[src/rtl/ripple_carry_adder.sv]
`default_nettype none
// ============================================================================
//  Module      : ripple_carry_adder
//  Description : Registered unsigned adder built from a structural chain of
//                one-bit full adders. Computes {Cout,sum} = A + B + Cin and
//                captures the result one clock after in_valid is sampled.
//  Revision    : 1.0  - initial release
// ----------------------------------------------------------------------------
//  Parameters
//    WIDTH      operand / sum width in bits (1..64), default 4
//  Ports
//    clk        rising-edge clock
//    rst        asynchronous reset, active-high
//    in_valid   qualifies A, B and Cin this cycle
//    A, B       unsigned operands [WIDTH-1:0]
//    Cin        carry into bit 0
//    sum        registered A+B+Cin modulo 2^WIDTH
//    Cout       registered carry out of the MSB
//    out_valid  one-cycle strobe marking a new result on sum/Cout
//    ovf        (only with RIPPLE_CARRY_ADDER_OVF_EN) registered
//               two's-complement overflow of A+B+Cin
//  Build option
//    RIPPLE_CARRY_ADDER_OVF_EN  adds the ovf output port
// ============================================================================

// ----------------------------------------------------------------------------
//  One-bit full adder cell used to build the carry chain.
// ----------------------------------------------------------------------------
module ripple_carry_adder_fa (
    input  logic a_i,
    input  logic b_i,
    input  logic c_i,
    output logic s_o,
    output logic c_o
);

    logic w_prop;

    // Propagate term is shared between the sum bit and the carry.
    assign w_prop = a_i ^ b_i;
    assign s_o    = w_prop ^ c_i;
    assign c_o    = (a_i & b_i) | (c_i & w_prop);

endmodule : ripple_carry_adder_fa

// ----------------------------------------------------------------------------
//  Top level: carry chain plus output register.
// ----------------------------------------------------------------------------
module ripple_carry_adder #(
    parameter int WIDTH = 4
) (
    input  logic             clk,
    input  logic             rst,
    input  logic             in_valid,
    input  logic [WIDTH-1:0] A,
    input  logic [WIDTH-1:0] B,
    input  logic             Cin,
    output logic [WIDTH-1:0] sum,
    output logic             Cout,
    output logic             out_valid
`ifdef RIPPLE_CARRY_ADDER_OVF_EN
    ,
    output logic             ovf
`endif
);

    // ------------------------------------------------------------------
    // Combinational carry chain: w_carry[i] is the carry into bit i,
    // w_carry[WIDTH] is the carry out of the MSB.
    // ------------------------------------------------------------------
    logic [WIDTH:0]   w_carry;
    logic [WIDTH-1:0] w_sum;

    assign w_carry[0] = Cin;

    generate
        for (genvar i = 0; i < WIDTH; i++) begin : g_fa
            ripple_carry_adder_fa u_fa (
                .a_i (A[i]),
                .b_i (B[i]),
                .c_i (w_carry[i]),
                .s_o (w_sum[i]),
                .c_o (w_carry[i+1])
            );
        end
    endgenerate

    // ------------------------------------------------------------------
    // Output register. The chain result is only selected when in_valid
    // is high, so unknown operand values while idle never reach the
    // registers.
    // ------------------------------------------------------------------
    logic [WIDTH-1:0] sum_q,   sum_d;
    logic             cout_q,  cout_d;
    logic             valid_q, valid_d;

    always_comb begin
        sum_d   = sum_q;
        cout_d  = cout_q;
        valid_d = in_valid;
        if (in_valid) begin
            sum_d  = w_sum;
            cout_d = w_carry[WIDTH];
        end
    end

    always_ff @(posedge clk or posedge rst) begin
        if (rst) begin
            sum_q   <= '0;
            cout_q  <= 1'b0;
            valid_q <= 1'b0;
        end else begin
            sum_q   <= sum_d;
            cout_q  <= cout_d;
            valid_q <= valid_d;
        end
    end

    assign sum       = sum_q;
    assign Cout      = cout_q;
    assign out_valid = valid_q;

`ifdef RIPPLE_CARRY_ADDER_OVF_EN
    // ------------------------------------------------------------------
    // Signed overflow: carry into the sign bit differs from carry out.
    // For WIDTH=1 the carry into the sign bit is Cin itself.
    // ------------------------------------------------------------------
    logic w_ovf;
    logic ovf_q, ovf_d;

    assign w_ovf = w_carry[WIDTH] ^ w_carry[WIDTH-1];

    always_comb begin
        ovf_d = ovf_q;
        if (in_valid) begin
            ovf_d = w_ovf;
        end
    end

    always_ff @(posedge clk or posedge rst) begin
        if (rst) begin
            ovf_q <= 1'b0;
        end else begin
            ovf_q <= ovf_d;
        end
    end

    assign ovf = ovf_q;
`endif

endmodule : ripple_carry_adder

`default_nettype wire

[config.mk]
export PLATFORM = ihp-sg13g2
export DESIGN_NAME = ripple_carry_adder
export DESIGN_NICKNAME = d
export VERILOG_FILES = /design/src/rtl/ripple_carry_adder.sv
export SDC_FILE = /design/constraint.sdc
export NUM_CORES = 1
export LEC_CHECK = 0
export ABC_CLOCK_PERIOD_IN_PS = 2600
export BUFFER_PORTS_ARGS = -buffer_cell sg13g2_buf_2
export CORE_AREA = 18 18 81 84
export DETAILED_ROUTE_END_ITERATION = 8
export DIE_AREA = 0 0 99 102
export PLACE_DENSITY = 0.36
export SLEW_MARGIN = 5
export SYNTH_ARGS = -nofsm -noshare
export SYNTH_HDL_FRONTEND = slang
export SYNTH_SLANG_ARGS = --single-unit
[constraint.sdc]
create_clock -name clk -period 2.6 [get_ports clk]
set_input_delay 0.65 -clock clk [delete_from_list [all_inputs] [get_ports clk]]
set_output_delay 0.65 -clock clk [all_outputs]
set_load 0.005 [all_outputs]
==> results of run 1 <==
routing by layer:
layer | vias to the layer above | global-route usage
Metal5 | - | 0
Metal4 | 0 | 0
Metal3 | 0 | 0.0386
Metal2 | 184 | 0.0597
Metal1 | 242 | -
per-stage QoR:
stage / utilization / setup slack (ns) / total power [uW] / instance area, um^2 / hold slack (ns)
floorplan: - / 1.29 / 178 / 806 / 0.288
global placement: 0.239 / 1.07 / 208 / 960 / 0.310
detailed placement: 0.239 / 1.06 / 207 / 960 / 0.309
CTS: 0.246 / 1.21 / 249 / 987 / 0.321
global route: 0.246 / 1.13 / 260 / 987 / 0.324
finish: 0.246 / 1.22 / 246 / 987 / 0.317
final timing paths:
kind,end,slack (ns),cells past startpoint
setup / recovery,Cout,1.22,5
hold / removal,Cout,0.32,2
setup reg to reg,sum[3],2.11,2
hold reg to reg,Cout,0.32,2
max in group asynchronous,Cout,1.74,2
min in group asynchronous,out_valid,0.83,2
layout make-up:
| cell class | count | area [um^2] |
|---|---|---|
| clock buffers | 3 | 27.2 |
| fillers | 295 | 3020 |
| inverters | 1 | 5.44 |
| multi-input cells | 45 | 499 |
| flip-flops and latches | 6 | 294 |
| repair buffers | 18 | 161 |
synthesized netlist by cell type, drive strengths merged:
| master | count |
|---|---|
| mux2 | 3 |
| xor2 | 2 |
| nand4 | 5 |
| nand2b | 2 |
| dfrbpq | 6 |
| nand3b | 1 |
| or2 | 1 |
| o21ai | 4 |
| nand3 | 4 |
| nor4 | 4 |
| a22oi | 2 |
| and2 | 1 |
| inv | 1 |
| xnor2 | 6 |
| a21o | 1 |
| nor2 | 4 |
| a21oi | 3 |
| buf | 1 |
| nor2b | 2 |
state kept, by name (all words and copies together), names as in the netlist:
signal     count
Cout           1
sum            4
out_valid      1
worst register-to-register path, delay by kind of cell (launching register included):
family        cells  stage delay, ns
flops             1            0.19
simple gates      2            0.16
power breakdown:
| part | total [uW] | internal, uW | switching, uW |
|---|---|---|---|
| Clock | 42.0 | 22.6 | 19.2 |
| Sequential | 148 | 143 | 4.85 |
| Combinational | 56.2 | 29.7 | 26.6 |
| Total | 246 | 195 | 50.6 |
cell families (layout without fill, tap and decap cells):
group                  count (synthesis)  count (layout)
buffers and inverters                  2              22
AO/OA/AOI/OAI                         10              10
flip-flops                             6               6
XOR/XNOR                               8               8
AND/OR/NAND/NOR                       24              24
multiplexers                           3               3
==> metrics.txt, run 1 <==
Metal2 WL=~910 um; total congestion overflow=0; DP Wirelength=between 1 and 1.5 mm; largest area contributor in the netlist=dfrbpq_1; RSZ-0062 raised after global routing=false; top post-synthesis cells by area=dfrbpq_1, xnor2_1, nand4_1, mux2_1, nor4_1; drt pass-1 iters=3; vias per cell=5.84; combinational family with the most area after synthesis=simple AND/OR/NAND/NOR gates; Skew-Pair Late Insertion Delay=approximately 0.14 ns; DR WL/cell=approximately 23 um; Max-Cap Viols=0; critical path class=in -> reg; post-synth cell types=19; IO Port Bufs=17; Post CTS Setup Buffer Count=0; Critical Path AT=~1.4 ns; clk slew on worst S/H paths=around 0.030 ns; Routed Antenna Nets=0; syn avg cell area=about 15 um^2; syn nets=between 60 and 70; CTS Hold Bufs=0; vias in the first global route=roughly 450; Max FO, Critical Path=6; Layout Nets=87; yosys warns=1; fin cells=between 70 and 80; worst slew pin tran=about 0.27 ns; die area=about 0.01 mm^2; crit path from=A[0]; H-tree levels=1; status=complete, no violations; starting density of the core=0.201; post-placement cell count=70; Compound-Gate Fraction of Synth Area=0.122; Clock Skew=0 ns; Ant. Diodes=0; Netlist Area Pre-Place=roughly 810 um^2; final critical-path share of the clock period=0.532; aggregate global-route resource usage=0.0241; XOR/XNOR Fraction of Synth Area=0.144; Layout area overhead=22.5%; Die Span X=99 um; Yosys reg bits=6; Die Ht=between 100 and 150 um; # DRC=0; peak supply drop=~0.0011 V; maximum number of pins on one net before global-route repair=9; register area share after synthesis=0.365; mux contribution to synthesized area=0.0676; Slew Viols, Final=0; commonest non-fill, non-tap cell in the layout=buf_2; routed wl Metal4=0 um; Reg-to-Reg Start=sum[3]; CTS Buffer Depth=2; max incr delay on CP=approximately 0.24 ns; worst rel slew slack=0.893; worst hold start=Cout; share of post-route cells with drive strength above 1=0.274; CTS tree=done; tapcell count=0; Max Clk Rate=a little over 700 MHz; Cells after Synth=53; simple logic cell fraction of the synthesized area=0.286; max-fanout violation count=0; RD Place Congestion=between 0.4 and 0.5; WP data required=approximately 2.6 ns; Resized cells post-CTS=0; Hold Fails Final Rpt=0; Power Density=249 mW/mm^2; Metal3 WL post-DR=just under 800 um; first-pass GRT wire length=roughly 2.7 mm; core region area=0.00401 mm^2; # rows=17; Top-Level Pins=18; TNS Setup=0 ns; cell family with most CP delay=compound AO/OA/AOI/OAI gates; final WL=about 1.7 mm; Crit. End Element=flip-flop; Critical Path, Cell by Cell=buf_2 -> o21ai_1 -> a21oi_1 -> nor4_1 -> nor4_1; Period minus WS final=~1.4 ns; Clock Sinks=6; share of the synthesized area in the top cell type=0.365; WP buf/inv=1; CP dominant cell by count=nor4_1; initial antenna violation count=0; Worst setup SP type=input port; via count=approximately 430; Setup violations, final=0; Hold Crit Class=reg -> reg; clk root buf=buf_2; Slowest-stage cell, CP=o21ai_1; most frequent cells in the layout=buf_2, dfrbpq_1, xnor2_1; top layer used by detailed routing=Metal3; number of buffers created by CTS=3; DRT iter0 DRCs=66; Leakage=0.190 uW
No activity file was read; power rests on OpenSTA's default activity.
==> inputs of run 2 (changes only) <==
Settings changed: ABC_CLOCK_PERIOD_IN_PS 2600 to 1350.
Clock period 2.6 ns to 1.35 ns, I/O delays scaled along.
==> run 2 against run 1 <==
Effect of this change: critical path type unchanged; flip-flop and latch count unchanged; non-clock buffer count rose by 2; via count is 5.2% higher.
==> metrics.txt, run 2 (synthesized netlist as in run 1, its figures left out) <==
# rows=17; core region area=0.00401 mm^2; Die Span X=99 um; Crit. End Element=flip-flop; peak supply drop=about 0.00080 V; H-tree levels=1; Routed Antenna Nets=0; WP data required=around 1.4 ns; final critical-path share of the clock period=0.805; share of post-route cells with drive strength above 1=0.267; Layout Nets=between 80 and 90; vias per cell=5.97; # DRC=0; most frequent cells in the layout=buf_2, dfrbpq_1, xnor2_1; tapcell count=0; clk slew on worst S/H paths=0.04 ns; Max FO, Critical Path=6; TNS Setup=0 ns; max-fanout violation count=0; Hold Crit Class=reg -> reg; Period minus WS final=1.09 ns; initial antenna violation count=0; commonest non-fill, non-tap cell in the layout=buf_2; final WL=1.69 mm; Core Util, Final=0.250; Slew Viols, Final=0; RSZ-0062 raised after global routing=false; Metal3 Use GR=0.0409; post-placement setup slack=roughly 0.12 ns; RD Place Congestion=roughly 0.47; DRT iter0 DRCs=23; critical path class=in -> reg; aggregate global-route resource usage=0.0247; Fillers=309; Die Ht=102 um; Ant. Diodes=0; routing usage on Metal2=0.0597; global route hottest layer=Metal2; Top-Level Pins=18; GR Metal4 Demand/Resource=0; max FFs per register=4; total congestion overflow=0; worst slew pin tran=0.275 ns; first-pass GRT wire length=roughly 2.6 mm; Max-Cap Viols=0; DR WL/cell=~22 um; Setup violations, final=0; Max Clk Rate=~900 MHz; Skew-Pair Late Insertion Delay=between 0.1 and 0.15 ns; Leakage=0.187 uW; DP Wirelength=1.42 mm; Critical Path AT=1.11 ns; status=complete, no violations; worst rel slew slack=0.890; Hold Fails Final Rpt=0; vias in the first global route=459; via count=approximately 450; maximum number of pins on one net before global-route repair=8; Post CTS Setup Buffer Count=0; die area=around 0.010 mm^2; Clock Sinks=6; CTS Buffer Depth=2; Power Density=474 mW/mm^2; number of buffers created by CTS=3; starting density of the core=0.201; IO Port Bufs=17; Worst setup SP type=input port; clk root buf=buf_2; fin worst setup slack=between 0.2 and 0.3 ns; CTS Hold Bufs=0; Layout area overhead=24.3%; Clock Skew=0 ns; CTS tree=done; Resized cells post-CTS=0; drt pass-1 iters=4
## run 2: worst max-delay path: stages
cell and delay, ns:
buf_2 0.08, o21ai_1 0.25, a21oi_1 0.17, nor4_1 0.19, nor4_1 0.08
## run 2: power breakdown
| part | internal (uW) | total [uW] | switching [uW] |
|---|---|---|---|
| combinational | 58.0 | 109 | 51.3 |
| clock | 43.5 | 81.2 | 37.5 |
| sequential | 276 | 284 | 8.63 |
## run 2: worst paths after layout
kind                       startpoint  endpoint  depth (start not counted)  slack, ns
hold / removal                 sum[0]    sum[0]                          1       0.32
setup reg to reg                 Cout      Cout                          2       0.87
setup / recovery                 A[0]      Cout                          5       0.26
max in group asynchronous         rst    sum[2]                          2       0.81
hold reg to reg                sum[0]    sum[0]                          1       0.32
min in group asynchronous         rst    sum[3]                          2       0.52
## run 2: routing by layer
layer | vias up | wire [um]
Metal1 | 246 | -
Metal2 | 193 | 817
Metal3 | 9 | 817
Metal4 | 0 | 52
Metal5 | - | 0
## run 2: area by class of cell
| type | instances | area (um^2) | share of cell area |
|---|---|---|---|
| Timing Repair Buffer | 20 | 176 | 0.176 |
| Multi-Input combinational cell | 45 | 499 | 0.498 |
| Sequential cell | 6 | 294 | 0.293 |
| Clock buffer | 3 | 27.2 | 0.0272 |
| Inverter | 1 | 5.44 | 0.00543 |
## run 2: metrics by stage
stage | std cells | area [um^2] | total power [uW] | hold WS (ns)
final | 75 | 1000 | 475 | 0.317
after global routing | 75 | 1000 | 503 | 0.330
after CTS | 75 | 1000 | 481 | 0.322
after detailed placement | 72 | 974 | 400 | 0.310
after global placement | 72 | 974 | 401 | 0.309
after floorplan | 53 | 806 | 342 | 0.288
==> inputs of run 3 (changes only) <==
Settings changed: ABC_AREA from default to 1, ABC_CLOCK_PERIOD_IN_PS 1350 to 950, PLACE_DENSITY 0.36 to 0.33.
Clock period 1.35 ns to 0.95 ns, I/O delays scaled along.
==> run 3 against run 2 <==
Effect of this change: die area unchanged; critical path depth up 6; global-route usage down 0.57 points; clock power increased by 44%; final area decreased by 14%; core utilization is 3.6 points lower; wire length is 28% lower; worst hold slack got worse by 0.027 ns; total power rose by 31%; clock-buffer cell count unchanged; highest routed layer is now Metal3.
==> metrics.txt, run 3 <==
core region area=approximately 0.0040 mm^2; most frequent cells in the layout=buf_2, nand2_1, nand2_2; fin cells=67; Period minus WS final=between 0.7 and 0.8 ns; Routed Antenna Nets=0; max-fanout violation count=0; max FFs per register=4; DRT iter0 DRCs=12; top post-synthesis cells by count=nand2_1, nand2_2, dfrbpq_1; first-pass GRT wire length=roughly 2.0 mm; CTS Hold Bufs=0; Metal3 WL post-DR=~540 um; max incr delay on CP=between 0.1 and 0.15 ns; top_reg_cell synth=dfrbpq_1; number of buffers created by CTS=3; WP data required=just under 1 ns; final WL=~1.2 mm; Netlist Area Pre-Place=662 um^2; CTS Buffer Depth=2; Crit. End Element=flip-flop; share of post-route cells with drive strength above 1=0.433; aggregate global-route resource usage=0.0190; Max Clk Rate=between 1000 and 1500 MHz; Slowest-stage cell, CP=o21ai_1; top-count cell post-synth=nand2_1; worst hold path depth=2; Resized cells post-CTS=0; R2R depth=2; post-placement cell count=64; Critical Path AT=0.82 ns; drt pass-1 iters=2; Top-Level Pins=18; Max FO, Critical Path=2; Worst setup SP type=input port; vias in the first global route=368; Post CTS Setup Buffer Count=0; largest area contributor in the netlist=dfrbpq_1; Cells after Synth=43; Worst R2R End=Cout; Die Span X=99 um; share of the synthesized area in the top cell type=0.444; post-synth cell types=14; H-tree levels=1; clk slew on worst S/H paths=0.04 ns; syn nets=55; register area share after synthesis=0.444; DP Wirelength=about 1.1 mm; # DRC=0; top post-synthesis cells by area=dfrbpq_1, nand2_2, nand2_1, xnor2_1, xor2_1; IO Port Bufs=17; Critical Path, Cell by Cell=buf_2 -> nor2_2 -> o21ai_1 -> nand2_1 -> nand2_2 -> nand2_2 -> nand2_2 -> nand2_2 -> nand2_2 -> nand2_2 -> nand2_2; Metal2 WL=between 600 and 700 um; Layout Nets=between 80 and 90; vias per cell=about 4.7; CP dominant cell by count=nand2_2; Worst R2R Setup Slack=0.54 ns; Fillers=302; Hold Fails Final Rpt=0; final critical-path share of the clock period=0.832; worst rel slew slack=0.937; syn avg cell area=15.4 um^2; RD Place Congestion=approximately 0.46; Hold Path End=sum[2]; clk root buf=buf_2; Skew-Pair Late Insertion Delay=about 0.14 ns; Yosys reg bits=6; Ant. Diodes=0; Power Density=727 mW/mm^2; Slew Viols, Final=0; TNS Setup=0 ns; RSZ-0062 raised after global routing=false; DR WL/cell=18.1 um; worst slew pin tran=between 0.15 and 0.2 ns; # rows=17; Max-Cap Viols=0; via count=314; starting density of the core=0.165; Reg-to-Reg Start=Cout; worst hold start=in_valid; CTS tree=done; die area=about 0.010 mm^2; total congestion overflow=0; maximum number of pins on one net before global-route repair=7; Leakage=0.198 uW; Hold Crit Class=in -> reg; Clock Sinks=6; status=complete, no violations; Clock Skew=0 ns; commonest non-fill, non-tap cell in the layout=buf_2; peak supply drop=~0.0013 V; critical path class=in -> reg; Layout area overhead=29.3%; initial antenna violation count=0; routed wl Metal4=0 um; tapcell count=0; Die Ht=roughly 100 um; yosys warns=1; Setup violations, final=0
==> run 3: kinds of logic after synthesis <==
group / share of synthesized area
AOI/OAI and AO/OA: 0.0548
DFF: 0.444
xor gates and xnor gates: 0.132
buffers and inverters: 0.0767
and+or+nand+nor: 0.293
==> run 3: through the flow <==
stage | setup slack (ns) | cell area, um^2 | util | hold slack (ns) | power [uW]
after CTS | 0.137 | 856 | 0.214 | 0.294 | 629
after global placement | -0.00728 | 829 | 0.207 | 0.289 | 513
after global routing | 0.0899 | 856 | 0.214 | 0.308 | 661
after floorplan | 0.107 | 662 | - | 0.270 | 454
after detailed placement | -0.0115 | 829 | 0.207 | 0.291 | 514
final | 0.159 | 856 | 0.214 | 0.290 | 623
==> run 3: where the power goes <==
part / switching [uW] / internal [uW] / total [uW]
clock: 54.5 / 61.9 / 117
combinational: 56.0 / 63.0 / 119
sequential: 10.5 / 376 / 387
==> run 3: critical path: cells and delay by family <==
| family | cells | cell delay, ns |
|---|---|---|
| and+or+nand+nor | 9 | 0.40 |
| AOI/OAI and AO/OA | 1 | 0.11 |
| buffers and inverters | 1 | 0.06 |
==> run 3: layout make-up <==
| class | count | area [um^2] | share of cell area |
|---|---|---|---|
| clock buffer | 3 | 27.2 | 0.0318 |
| timing repair buffer | 22 | 191 | 0.222 |
| inverter | 4 | 27.2 | 0.0318 |
| sequential | 6 | 294 | 0.343 |
| multi-input combinational | 32 | 318 | 0.371 |
==> run 3: how the worst max path moves through the flow <==
stage,from,end,slack (ns),cells past startpoint
finish,A[0],Cout,0.16,11
global route,A[0],Cout,0.09,11
CTS,A[0],Cout,0.14,11
detailed placement,A[0],Cout,-0.01,11
global placement,A[0],Cout,-0.007,11
floorplan,Cin,Cout,0.11,10
==> run 3: layer usage <==
layer,up-vias,share of wire,track usage
Metal4,0,0,0
Metal1,184,-,-
Metal5,-,0,0
Metal2,130,0.55,0.0489
Metal3,0,0.45,0.0290
